$ cat config.mk
export PLATFORM = ihp-sg13g2
export DESIGN_NAME = kernel_mac_sequencer
export DESIGN_NICKNAME = d
export VERILOG_FILES = /design/src/rtl/kmac_pkg.sv /design/src/rtl/kmac_tap_counter.sv /design/src/rtl/kernel_mac_sequencer.sv
export SDC_FILE = /design/constraint.sdc
export NUM_CORES = 1
export LEC_CHECK = 0
export BUFFER_PORTS_ARGS = -buffer_cell sg13g2_buf_2
export CAP_MARGIN = 5
export CORE_MARGIN = 20
export CORE_UTILIZATION = 35
export CTS_CLUSTER_DIAMETER = 80
export DETAILED_ROUTE_END_ITERATION = 8
export GPL_ROUTABILITY_DRIVEN = 0
export PLACE_DENSITY_LB_ADDON = 0.3
export SLEW_MARGIN = 20
export SYNTH_ARGS = -nofsm -noshare
export SYNTH_HDL_FRONTEND = slang
export SYNTH_SLANG_ARGS = --single-unit
$ cat constraint.sdc
create_clock -name clk -period 2.1 [get_ports clk]
set_input_delay 0.315 -clock clk [delete_from_list [all_inputs] [get_ports clk]]
set_output_delay 0.315 -clock clk [all_outputs]
set_load 0.05 [all_outputs]
$ cat src/rtl/kmac_pkg.sv
`default_nettype none
// ============================================================================
// Module      : kmac_pkg
// Description : ALU opcodes and FSM state encoding for kernel_mac_sequencer.
// Revision    : 1.0  initial release
// ============================================================================
package kmac_pkg;

  localparam logic [2:0] ALU_ADD = 3'b000;
  localparam logic [2:0] ALU_MUL = 3'b010;
  localparam logic [2:0] ALU_DIV = 3'b011;

  typedef enum logic [2:0] {
    ST_IDLE = 3'd0,
    ST_RD   = 3'd1,
    ST_MUL  = 3'd2,
    ST_ADD  = 3'd3,
    ST_ACC  = 3'd4,
    ST_NORM = 3'd5,
    ST_NLAT = 3'd6
  } state_t;

endpackage
`default_nettype wire

$ cat src/rtl/kmac_tap_counter.sv
`default_nettype none
// ============================================================================
// Module      : kmac_tap_counter
// Description : Tap index counter; doubles as the shared memory read address.
// Revision    : 1.0  initial release
// ============================================================================
module kmac_tap_counter #(
  parameter int TAPS   = 7,
  parameter int ADDR_W = 3
) (
  input  logic              clk,
  input  logic              rst,
  input  logic              clr,
  input  logic              inc,
  output logic [ADDR_W-1:0] addr,
  output logic              last
);

  localparam logic [ADDR_W-1:0] LAST_TAP = ADDR_W'(TAPS - 1);

  logic [ADDR_W-1:0] cnt_q;
  logic [ADDR_W-1:0] cnt_d;

  always_comb begin
    cnt_d = cnt_q;
    if (clr) begin
      cnt_d = '0;
    end else if (inc) begin
      cnt_d = cnt_q + 1'b1;
    end
  end

  always_ff @(posedge clk or posedge rst) begin
    if (rst) begin
      cnt_q <= '0;
    end else begin
      cnt_q <= cnt_d;
    end
  end

  assign addr = cnt_q;
  assign last = (cnt_q == LAST_TAP);

endmodule
`default_nettype wire

$ cat src/rtl/kernel_mac_sequencer.sv
`default_nettype none
// ============================================================================
// Module      : kernel_mac_sequencer
// Description : Sequences a shared ALU through a TAPS-point MAC and a 2^SHIFT
//               normalising divide, one output sample per start request.
//               Define KMAC_SAT_EN to saturate the accumulator and report ovf.
// Revision    : 1.0  initial release
// ============================================================================
module kernel_mac_sequencer
  import kmac_pkg::*;
#(
  parameter int TAPS   = 7,
  parameter int ADDR_W = 3,
  parameter int DATA_W = 8,
  parameter int ACC_W  = 16,
  parameter int SHIFT  = 3
) (
  input  logic              clk,
  input  logic              rst,
  input  logic              start,
  input  logic              abort,
  output logic [ADDR_W-1:0] addr,
  input  logic [DATA_W-1:0] kern_data,
  input  logic [DATA_W-1:0] pix_data,
  output logic [ACC_W-1:0]  alu_a,
  output logic [ACC_W-1:0]  alu_b,
  output logic [2:0]        alu_op,
  input  logic [ACC_W-1:0]  alu_result,
  output logic              busy,
  output logic              done,
  output logic [ACC_W-1:0]  result,
  output logic              ovf
);

  localparam logic [ACC_W-1:0] NORM_DIV = ACC_W'(1) << SHIFT;

  state_t             state_q, state_d;
  logic [ACC_W-1:0]   acc_q, acc_d;
  logic [ACC_W-1:0]   result_q, result_d;
  logic               busy_q, busy_d;
  logic               done_q, done_d;
  logic               cnt_clr;
  logic               cnt_inc;
  logic               last_tap;
`ifdef KMAC_SAT_EN
  logic               sat_q, sat_d;
  logic               ovf_q, ovf_d;
`endif

  kmac_tap_counter #(
    .TAPS   (TAPS),
    .ADDR_W (ADDR_W)
  ) u_tap_counter (
    .clk  (clk),
    .rst  (rst),
    .clr  (cnt_clr),
    .inc  (cnt_inc),
    .addr (addr),
    .last (last_tap)
  );

  // Operands are combinational: memory data and the ALU result arrive in the
  // same cycle they must be forwarded.
  always_comb begin
    alu_a  = '0;
    alu_b  = '0;
    alu_op = ALU_ADD;
    case (state_q)
      ST_MUL: begin
        alu_a  = ACC_W'(kern_data);
        alu_b  = ACC_W'(pix_data);
        alu_op = ALU_MUL;
      end
      ST_ADD: begin
        alu_a  = acc_q;
        alu_b  = alu_result;
        alu_op = ALU_ADD;
      end
      ST_NORM: begin
        alu_a  = acc_q;
        alu_b  = NORM_DIV;
        alu_op = ALU_DIV;
      end
      default: ;
    endcase
  end

  always_comb begin
    state_d  = state_q;
    acc_d    = acc_q;
    result_d = result_q;
    busy_d   = busy_q;
    done_d   = 1'b0;
    cnt_clr  = 1'b0;
    cnt_inc  = 1'b0;
`ifdef KMAC_SAT_EN
    sat_d    = sat_q;
    ovf_d    = ovf_q;
`endif
    if (abort && (state_q != ST_IDLE)) begin
      state_d = ST_IDLE;
      acc_d   = '0;
      busy_d  = 1'b0;
      cnt_clr = 1'b1;
    end else begin
      case (state_q)
        ST_IDLE: begin
          acc_d   = '0;
          cnt_clr = 1'b1;
          if (start && !abort) begin
            state_d = ST_RD;
            busy_d  = 1'b1;
`ifdef KMAC_SAT_EN
            sat_d   = 1'b0;
`endif
          end
        end
        ST_RD:   state_d = ST_MUL;
        ST_MUL:  state_d = ST_ADD;
        ST_ADD:  state_d = ST_ACC;
        ST_ACC: begin
          acc_d = alu_result;
`ifdef KMAC_SAT_EN
          // A wrapped sum is smaller than the old accumulator exactly on carry.
          if (alu_result < acc_q) begin
            acc_d = '1;
            sat_d = 1'b1;
          end
`endif
          if (last_tap) begin
            state_d = ST_NORM;
          end else begin
            state_d = ST_RD;
            cnt_inc = 1'b1;
          end
        end
        ST_NORM: state_d = ST_NLAT;
        ST_NLAT: begin
          state_d  = ST_IDLE;
          result_d = alu_result;
          done_d   = 1'b1;
          busy_d   = 1'b0;
          cnt_clr  = 1'b1;
`ifdef KMAC_SAT_EN
          ovf_d    = sat_q;
`endif
        end
        default: begin
          state_d = ST_IDLE;
          busy_d  = 1'b0;
          cnt_clr = 1'b1;
        end
      endcase
    end
  end

  always_ff @(posedge clk or posedge rst) begin
    if (rst) begin
      state_q  <= ST_IDLE;
      acc_q    <= '0;
      result_q <= '0;
      busy_q   <= 1'b0;
      done_q   <= 1'b0;
`ifdef KMAC_SAT_EN
      sat_q    <= 1'b0;
      ovf_q    <= 1'b0;
`endif
    end else begin
      state_q  <= state_d;
      acc_q    <= acc_d;
      result_q <= result_d;
      busy_q   <= busy_d;
      done_q   <= done_d;
`ifdef KMAC_SAT_EN
      sat_q    <= sat_d;
      ovf_q    <= ovf_d;
`endif
    end
  end

  assign busy   = busy_q;
  assign done   = done_q;
  assign result = result_q;
`ifdef KMAC_SAT_EN
  assign ovf    = ovf_q;
`else
  assign ovf    = 1'b0;
`endif

endmodule
`default_nettype wire
# ---- Yosys cells after proc, flatten, opt, wreduce, memory -nomap -nowiden
# Index checks and enable logic that the tools add are counted.
dict set report totals {
  mem_bits_ro 0
  n_memories 0
  word_cells 49
  input_bits 36
  latchBits 0
  out_inout_bits 57
  mem_bits_rw 0
  regBits 40
}
dict set report op_classes {
  muxes 21
  shifts 0
  n_reduce_logical 11
  n_bitwise 1
  add_sub_neg 1
  order_cmp 0
  n_div 0
  n_eq_ne 9
  multipliers 0
}
# cell n
set ops {}
lappend ops {{case mux 16 bit (2 select lines)} 2}
lappend ops {{case mux 16 bit (3 select lines)} 1}
lappend ops {{case mux 3 bit (6 select lines)} 1}
lappend ops {{two-way mux 16 bit} 1}
lappend ops {{two-way mux 3 bit} 5}
lappend ops {{equality test 3 bit, second input constant} 4}
lappend ops {{two-way mux 1 bit} 9}
lappend ops {{equality test 3 x 2 -> 1 bit, second input constant} 2}
lappend ops {{nonzero test 3 bit} 2}
lappend ops {{OR reduction 5 bit} 1}
lappend ops {{case mux 2 bit (2 select lines)} 1}
lappend ops {{AND reduction 2 bit} 2}
lappend ops {{adder 3 x 1 -> 3 bit, second input constant} 1}
lappend ops {{equality test 3 x 1 -> 1 bit, second input constant} 1}
lappend ops {{zero test 3 bit} 1}
lappend ops {{inequality test 3 bit, second input constant} 1}
lappend ops {{logical AND 1 bit} 2}
lappend ops {{inequality test 2 x 1 -> 1 bit, second input constant} 1}
lappend ops {{case mux 1 bit (2 select lines)} 1}
lappend ops {{nonzero test 2 bit} 1}
lappend ops {{OR reduction 2 bit} 1}
lappend ops {{zero test 1 bit} 1}
lappend ops {{NOT 1 bit} 1}

# ---- Depth between registers and ports, before layout
# Gate-level depths: netlist (run 1).
dict set report logic_depth {
  ltp_word 6
  depth_mapped 6
}

# ---- Cells and area by module
# From an unflattened synthesis (run 1), not the netlist that was laid out.
dict set report unflattened {
  cells_unflattened 240
  hier_area_um2 3966.3
}
# mod seq_area_each_um2 cells_each n_inst area_per_inst_um2
set by_module_without_submodules {}
lappend by_module_without_submodules {kernel_mac_sequencer 1812.6 226 1 3714.1}
lappend by_module_without_submodules {kmac_tap_counter 147.0 14 1 252.2}

# ---- Worst setup path after synthesis (run 1)
# Ideal clock, no wire load.
dict set report synth_timing {
  path_type {reg2out}
  start {register state_q[2]}
  end {output port alu_a[1]}
  stages_incl_launch_ff 6
  t_arrival_ps 1070
  setup_slack_ps 715
  n_path_buf 2
  required_time_ps 1785
  cell_sequence {dfrbpq_1 > buf_2 > nor2b_1 > nand2_1 > buf_1 > o21ai_1}
}
dict set report synth_between {
  elab_chain_len 3
}
# element line_no
set synth_lines {}
lappend synth_lines {{start: declaration} kernel_mac_sequencer.sv:37} ;# state_t state_q, state_d;
lappend synth_lines {{start signal: assignment} kernel_mac_sequencer.sv:169} ;# state_q <= state_d;
lappend synth_lines {{equality test 3 bit / equality test 3 x 2 -> 1 bit (equally long branches)} kernel_mac_sequencer.sv:68} ;# case (state_q)
lappend synth_lines {{OR reduction 2 bit (no line)} --}
lappend synth_lines {{case mux 16 bit (2 select lines) (*)} kernel_mac_sequencer.sv:68}
lappend synth_lines {{end: declaration} kernel_mac_sequencer.sv:25} ;# output logic [ACC_W-1:0] alu_a,
# Mark *: on every way between the ends. The rest lies on a longest branch, timed or not.

# ---- Worst setup path after layout (run 1)
dict set report layout_timing {
  start {register state_q[2]}
  end {output port alu_a[15]}
}
# The elaborated chain is that of the path after synthesis.

==> results of run 1 <==
[report_power, final]
part | switching, mW | internal (mW)
clock | 0.163 | 0.157
sequential | 0.0113 | 1.07
combinational | 0.196 | 0.0974
total | 0.370 | 1.33
[final cells by class]
| cell class | count | area (um^2) | area share, % |
|---|---|---|---|
| Sequential cell | 40 | 1960 | 41.0 |
| Multi-Input combinational cell | 151 | 1550 | 32.4 |
| Timing Repair Buffer | 117 | 1010 | 21.2 |
| Clock buffer | 9 | 131 | 2.73 |
| Inverter | 21 | 114 | 2.39 |
| Tie cell | 2 | 14.5 | 0.304 |
[cells in the final DEF, fill, tap and decap left out, types with 2 or more instances in the layout]
| cell type | count |
|---|---|
| inv_1 | 21 |
| dfrbpq_1 | 40 |
| nand2_1 | 25 |
| buf_4 | 9 |
| buf_2 | 90 |
| a21oi_1 | 15 |
| nand2b_1 | 4 |
| buf_1 | 27 |
| tielo | 2 |
| mux2_1 | 25 |
| nor2_1 | 12 |
| o21ai_1 | 32 |
| nand3_1 | 18 |
| nor2b_1 | 3 |
| and2_1 | 9 |
[metal layers]
| metal | vias to the layer above | wire length (um) |
|---|---|---|
| Metal5 | - | 0 |
| Metal4 | 0 | 133 |
| Metal3 | 25 | 4160 |
| Metal2 | 822 | 4980 |
| Metal1 | 1014 | - |
[state kept, by name, summed over array words and instances (netlist names)]
signal / cells
u_tap_counter.addr: 3
state_q: 3
acc_q: 16
busy: 1
done: 1
result: 16
[per-stage QoR]
| step | utilization, % | cell area, um^2 |
|---|---|---|
| floorplan | - | 3800 |
| global placement | 45.6 | 4650 |
| CTS | 46.9 | 4780 |
| global route | 46.9 | 4780 |
| finish | 46.9 | 4780 |
| detailed placement | 45.6 | 4650 |
[logic make-up (layout without fill, tap and decap cells)]
| family | after synthesis | after routing | synth area share (%) |
|---|---|---|---|
| simple gates | 78 | 78 | 17.3 |
| compound gates | 48 | 48 | 11.6 |
| flops | 40 | 40 | 51.7 |
| buf+inv | 38 | 147 | 7.23 |
| mux | 25 | 25 | 12.0 |
| other cells | 1 | 2 | 0.191 |
[worst register-to-register path, stage by stage, from the launching register on]
cell      delay [ps]
dfrbpq_1         180
buf_1            160
nor2_2           110
nand3_1          340
buf_1            220
mux2_1           160
[path summary, 6_finish.rpt]
check	slack (ps)	depth (start not counted)	from	end
setup / recovery	380	7	state_q[2]	alu_a[15]
hold / removal	240	2	abort	state_q[1]
max in group asynchronous	1200	4	rst	result[8]
min in group asynchronous	370	2	rst	u_tap_counter.addr[0]
hold reg to reg	310	2	acc_q[12]	acc_q[12]
setup reg to reg	830	5	state_q[0]	result[7]
==> flow_summary.toml, run 1 <==
[pwr]
ir_drop_v = 0.00281
total_power_mw = 1.70
p_leak_nw = 358
powerDensity_nw_per_um2 = 355

[timing]
worst_hold_slack_ps = 235
fin_ws_ps = 381
finalMaxSlewViolations = 0
finalClockSkew_ps = 7.39
worst_pin_slew_ps = 375
max_freq_mhz = 582
setup_viol = 0
min_period_ps = 1720
max_slew_margin_pct = 85.1
unrepaired_setup_endpoints_after_global_routing = "no"
period_utilisation_layout_pct = 81.9
final-hold-violation-count = 0
fanout_violations = 0
setup-tns-final_ps = 0

[grt]
globalRoute.busiestLayer = "Metal2"
wire_length_of_the_first_global_routing_pass_um = 13600
antenna_found_initial = 0
number_of_global_route_vias_before_repair = 1915
metal2_usage_in_global_routing_pct = 15.3
use_metal4_pct = 0
globalRoutemetal3Util_pct = 9.51
pin_count_of_the_biggest_net_entering_global_routing = 9
globalRouteTotalUtil_pct = 6.02
globalRouteOverflowTotal = 0

[setup_path]
critical_path_s_slowest_cell = "dfrbpq_1"
worstPathCellList = "buf_1 -> nor2b_1 -> buf_1 -> o21ai_1 -> buf_1 -> nor2_1 -> buf_2"
cp.buffers_inverters = 4
worst-endpoint-required_ps = 1780
worst_path_dominant_cell_family = "buffers and inverters"
critPathMaxStageDelay_ps = 190
critPathArrivalTime_ps = 1400
criticalPathCategory = "reg2out"
critical_path.endpoint_type = "primary output"
crit_path_frequent_cell = "buf_1"
worstSetupStartpointType = "register"
critical_path_peak_fanout = 8

[synthesis]
post_synth.cell_area_avg_um2 = 16.5
syn-instance-count = 230
post_synth_main_area_contributors = "dfrbpq_1 52%, mux2_1 12%, o21ai_1 7.7%, nand2_1 4.8%, nand3_1 4.3%"
synth_warnings = 1
synth_seq_cells = 40
synth_area_leader_cell = "dfrbpq_1"
yosys.cell_types.count = 24
synth_top_area_share_pct = 51.7
synthFlopType = "dfrbpq_1"
synth_sequential_area_ratio_pct = 51.7
yosys.cell_count.top_type = "dfrbpq_1"
synth.cell_area_um2 = 3790
synth_commonest_cells = "40 x dfrbpq_1, 32 x o21ai_1, 25 x mux2_1, 25 x nand2_1, 21 x inv_1"

[cts]
post-cts-setup-buffers = 0
clock_sinks = 40
cts.reportedPaths.clkPinSlew_ps = 50
cts.repair.resized = 0
root_buffer = "buf_4"
postCtsHoldBufs = 0
clk_path_buf_depth = 2
htreeDepth = 3
cts_made_buffers = 9
cts_tree = "built"
clock_latency_ps = 230

[detailed_routing]
num_vias = 1861
drt.antenna.violating_nets = 0
routed_via_density = 5.47
avgRoutedWirePerCell_um = 27.3
routed_wl_um = 9280
drt-pass1-iter-count = 4
drc = 0
drt_first_iter_violations = 94

[placement]
dp_hpwl_um = 7650
dp_cells = 331
placement.setup.worst_slack_ps = 602
placement.io_buffers = 90

[run_status]
run_status = "finished clean"

[run]
maxcap_violations = 0

[cells_and_area]
post_layout_nonfiller_instances = 340
antenna_cells_inserted = 0
area_delta_synth_final_pct = 26.1
fillCellCount = 632
final_layout_size_suffix_gt1_share_pct = 29.7
design.final.nets = 378

[floorplan]
floorplan.rows = 26
floorplan.io_pins = 93
nWellTaps = 0
floorplan.die_area_um2 = 20800
chipHeight_um = 144
die_w_um = 144
core-area_um2 = 10200
start_util_pct = 37.2

[min_path]
hold_class = "in2reg"
Note: power is estimated with default switching activity, not from simulation.
==> run 2: changes to the inputs <==
- clock period: 2.1 -> 1.4 ns (I/O delays scaled with it)
==> run 2 against run 1 <==
  * Count of clock-buffer cells in the layout did not move
  * Clock power rose by 49%
  * Highest routed layer unchanged
  * Critical endpoint is now alu_a[1]
  * Clock skew fell by 4.9 ps
  * Non-clock buffer count rose by 9
  * First-iteration DRC count fell by 34%
  * Sequential share of layout area fell by 0.86 points
  * Die area did not move
  * Global-route usage barely moved
  * Via count rose by 3.5%
  * Critical path depth fell by 2
  * Utilization rose by 1.1 points
  * Critical path type unchanged
  * Hold slack got worse by 91 ps
  * Largest power group unchanged
  * Largest cell class unchanged
==> flow_summary.toml, run 2 (synthesis results as in run 1) <==
[cells_and_area]
mostFrequentLayoutCell = "buf_2"
fillCellCount = 633
layout.cells.most_common_list = "92 x buf_2, 37 x dfrbpq_1, 32 x o21ai_1"
area_delta_synth_final_pct = 29.2
antenna_cells_inserted = 0
design.final.nets = 387
final_layout_size_suffix_gt1_share_pct = 32.4
multi_input_gate_area_in_the_final_layout_um2 = 1550
register_area_um2 = 1970

[timing]
setup-tns-final_ps = 0
finalMaxSlewViolations = 0
max_freq_mhz = 759
max_slew_margin_pct = 90.9
period_utilisation_layout_pct = 94.1
unrepaired_setup_endpoints_after_global_routing = "no"
final-hold-violation-count = 0
setup_viol = 0
worst_pin_slew_ps = 229
min_period_ps = 1320
fanout_violations = 0
finalClockSkew_ps = 2.50

[floorplan]
floorplan.rows = 26
chipHeight_um = 144
floorplan.io_pins = 93
nWellTaps = 0
start_util_pct = 37.2
floorplan.die_area_um2 = 20800
die_w_um = 144
core-area_um2 = 10200

[setup_path]
critPathMaxStageDelay_ps = 220
crit-reg2reg-launch = "state_q[2]"
worst-endpoint-required_ps = 1190
cp.buffers_inverters = 2
critical_path_peak_fanout = 5
critical_path_s_slowest_cell = "dfrbpq_2"
critPathArrivalTime_ps = 1110
r2r.worst_path.cells = 6
rr_endpoint = "state_q[2]"
worst_path_dominant_cell_family = "buffers and inverters"
criticalPathCategory = "reg2out"
worst-r2r-setup-slack_ps = 310
critical_path.endpoint_type = "primary output"
worstPathCellList = "nor2b_2 -> nand2_1 -> buf_1 -> o21ai_1 -> buf_4"
worstSetupStartpointType = "register"

[placement]
dp_hpwl_um = 7490
placement.io_buffers = 90

[run_status]
run_status = "finished clean"

[grt]
globalRouteTotalUtil_pct = 5.99
pin_count_of_the_biggest_net_entering_global_routing = 9
antenna_found_initial = 0
globalRouteOverflowTotal = 0
wire_length_of_the_first_global_routing_pass_um = 13700
number_of_global_route_vias_before_repair = 2039

[detailed_routing]
routed_via_density = 5.52
drt.antenna.violating_nets = 0
num_vias = 1927
drt-pass1-iter-count = 4
drt_first_iter_violations = 62
avgRoutedWirePerCell_um = 26.5
routed_wl_um = 9240
drc = 0

[cts]
clk_path_buf_depth = 2
cts_tree = "built"
root_buffer = "buf_4"
clock_sinks = 40
htreeDepth = 3
cts_made_buffers = 9
clock_latency_ps = 220
cts.reportedPaths.clkPinSlew_ps = 40

[pwr]
ir_drop_v = 0.00452
powerDensity_nw_per_um2 = 523
total_power_mw = 2.56
p_leak_nw = 352

[min_path]
worst_hold_path.endpoint = "state_q[1]"
hold_path_depth = 2
hp-start = "abort"
hold_class = "in2reg"

[run]
maxcap_violations = 0
-- run 2: cell count changes in the layout (fill, tap and decap cells not counted) --
| cell | change |
|---|---|
| inv_1 | -1 |
| nor2b_1 | -1 |
| buf_4 | +5 |
| buf_1 | +2 |
| nor2b_2 | +1 |
| dfrbpq_2 | +3 |
| buf_2 | +2 |
| inv_2 | +1 |
| dfrbpq_1 | -3 |
-- run 2: worst max path at each step --
stage,depth (start not counted),start,slack [ps],end
finish,5,state_q[2],80,alu_a[1]
global route,5,state_q[2],3,alu_a[1]
CTS,5,state_q[0],10,alu_a[2]
detailed placement,5,state_q[2],140,alu_a[2]
global placement,5,state_q[1],210,alu_b[8]
floorplan,5,state_q[2],120,alu_a[1]
-- run 2: where the power goes --
group          internal (mW)  total, mW  switching (mW)
Clock                  0.235      0.476           0.241
Sequential              1.61       1.63          0.0232
Combinational          0.158      0.450           0.292
-- run 2: final cells by class --
cell class / instances / area share, %
flip-flops and latches: 40 / 40.1
repair buffers: 126 / 22.8
inverters: 21 / 2.37
multi-input cells: 151 / 31.7
clock buffers: 9 / 2.67
tie cells: 2 / 0.296
-- run 2: per-layer routing --
metal / global-route usage [%] / wire length [um]
Metal3: 9.41 / 4000
Metal4: 0 / 200
Metal2: 15.3 / 5040
Metal5: 0 / 0
-- run 2: worst reg2reg max path, stage delays in order (launching register included) --
cell and delay, ps:
dfrbpq_2 220, nor2b_2 170, buf_1 100, buf_1 80
buf_1 140, nand4_1 160, a21oi_1 100
-- run 2: what timing repair did --
item	4_1_cts	5_1_grt
setup buffers	4	1
endpoints found under the hold margin	0	0
setup endpoints to repair	27	30
hold buffers	0	0
resized for setup	4	12
-- run 2: stage by stage --
step	utilization (%)	setup slack [ps]	cells	instance area (um^2)	hold WS (ps)
after floorplan	-	120	231	3800	266
after global placement	45.9	208	335	4680	292
after detailed placement	45.9	137	335	4680	294
after CTS	47.6	12.0	348	4850	134
after global routing	48.1	3.22	349	4900	120
final	48.1	82.8	349	4900	145
==> run 3: changes to the inputs <==
--- a/config.mk
+++ b/config.mk
@@ -9,5 +9,5 @@
 export CAP_MARGIN = 5
 export CORE_MARGIN = 20
-export CORE_UTILIZATION = 35
+export CORE_UTILIZATION = 45
 export CTS_CLUSTER_DIAMETER = 80
 export DETAILED_ROUTE_END_ITERATION = 8
==> constraint.sdc (replaced) <==
create_clock -name clk -period 1.4 [get_ports clk]
set_input_delay 0.21 -clock clk [delete_from_list [all_inputs] [get_ports clk]]
set_output_delay 0.21 -clock clk [all_outputs]
set_load 0.01 [all_outputs]
==> run 3 against run 2 <==
  * Worst setup slack better by 20 ps
  * First-iteration DRC count up 63%
  * Largest power group unchanged
  * Highest routed layer is now Metal5
  * Via count down 4.2%
  * Wire length down 5.6%
  * Hold slack worse by 3.4 ps
  * Die area down 16%
  * Clock power up 0.8%
  * Cell count down 1.7%
  * Combinational power down 29%
==> flow_summary.toml, run 3 (synthesis results as in run 1) <==
[placement]
dp_hpwl_um = 7110
dp_cells = 333
placement.io_buffers = 90

[timing]
setup_viol = 0
finalMaxSlewViolations = 0
period_utilisation_layout_pct = 92.6
fanout_violations = 0
max_freq_mhz = 771
final-hold-violation-count = 0
finalClockSkew_ps = 4.16
max_slew_margin_pct = 90.4
setup-tns-final_ps = 0
unrepaired_setup_endpoints_after_global_routing = "no"
worst_pin_slew_ps = 242
min_period_ps = 1300

[floorplan]
nWellTaps = 0
floorplan.io_pins = 93
core-area_um2 = 7930
start_util_pct = 47.8
chipHeight_um = 132
floorplan.die_area_um2 = 17400
die_w_um = 132
floorplan.rows = 23

[pwr]
p_leak_nw = 220
ir_drop_v = 0.00461
powerDensity_nw_per_um2 = 503
total_power_mw = 2.43

[cts]
htreeDepth = 3
root_buffer = "buf_4"
clk_path_buf_depth = 2
cts_tree = "built"
cts_made_buffers = 9
cts.reportedPaths.clkPinSlew_ps = 40
clock_sinks = 40
clock_latency_ps = 230

[min_path]
hold_class = "in2reg"
hp-start = "abort"

[setup_path]
crit-reg2reg-launch = "state_q[0]"
criticalPathCategory = "reg2out"
worst-endpoint-required_ps = 1190
critical_path_peak_fanout = 8
critPathArrivalTime_ps = 1090
timing.critical_path.from = "state_q[0]"
critical_path.endpoint_type = "primary output"
worstSetupStartpointType = "register"

[grt]
wire_length_of_the_first_global_routing_pass_um = 13300
pin_count_of_the_biggest_net_entering_global_routing = 9
antenna_found_initial = 0
globalRouteTotalUtil_pct = 7.05
globalRouteOverflowTotal = 0
number_of_global_route_vias_before_repair = 1981

[detailed_routing]
routed_wl_um = 8720
avgRoutedWirePerCell_um = 25.4
drt_first_iter_violations = 101
drt-pass1-iter-count = 4
num_vias = 1847
drc = 0
drt.antenna.violating_nets = 0
routed_length_on_metal2_um = 4820
metal4_length_um = 58
wl_metal3_um = 3830
routed_via_density = 5.38

[cells_and_area]
mostFrequentLayoutCell = "buf_2"
post_layout_nonfiller_instances = 343
layout.cells.most_common_list = "98 x buf_2, 40 x dfrbpq_1, 32 x o21ai_1"
final_layout_size_suffix_gt1_share_pct = 32.7
antenna_cells_inserted = 0
design.final.nets = 381
area_delta_synth_final_pct = 27.5

[run_status]
run_status = "finished clean"

[run]
maxcap_violations = 0
## run 3: timing repair
action,in CTS,in global routing
endpoints found under the hold margin,0,0
endpoints found under the setup margin,16,22
gates resized for setup,3,5
setup buffers,1,0
hold buffers,0,0
## run 3: stage by stage
stage,instance area [um^2],utilization [%],hold slack [ps],worst slack [ps]
2_1_floorplan,3800,-,266,286
3_3_place_gp,4670,58.9,293,200
3_5_place_dp,4670,58.9,297,187
4_1_cts,4820,60.8,128,14.0
5_1_grt,4830,60.9,119,4.99
6_report,4830,60.9,141,103
## run 3: path summary, 6_finish.rpt
kind,endpoint,slack (ps),cells past startpoint
worst max-delay path,alu_b[13],100,5
worst min-delay path,state_q[1],140,2
worst max register to register,u_tap_counter.addr[2],300,5
worst min register to register,acc_q[14],300,2
max in group asynchronous,acc_q[9],690,4
min in group asynchronous,u_tap_counter.addr[1],310,2
## run 3: where the power goes
part,total [mW],switching [mW],internal (mW)
Clock,0.480,0.245,0.235
Sequential,1.63,0.0219,1.61
Combinational,0.320,0.171,0.149
## run 3: final cells by class
cell class	count	area, um^2
sequential	40	1960
multi-input combinational	151	1560
inverter	21	114
timing repair buffer	120	1060
fill	433	3100
tie	2	14.5
clock buffer	9	131
## run 3: critical path: stages, from the launching register on
cell	delay, ps
dfrbpq_1	260
inv_1	160
nor2_1	110
buf_4	140
and2_1	100
buf_2	80
## run 3: metal layers
metal   vias to the layer above  track usage [%]  share of wire (%)
Metal1                     1015                -                  -
Metal2                      812             18.4                 55
Metal3                       17             10.8                 44
Metal4                        3                0               0.67
Metal5                        -                0              0.034
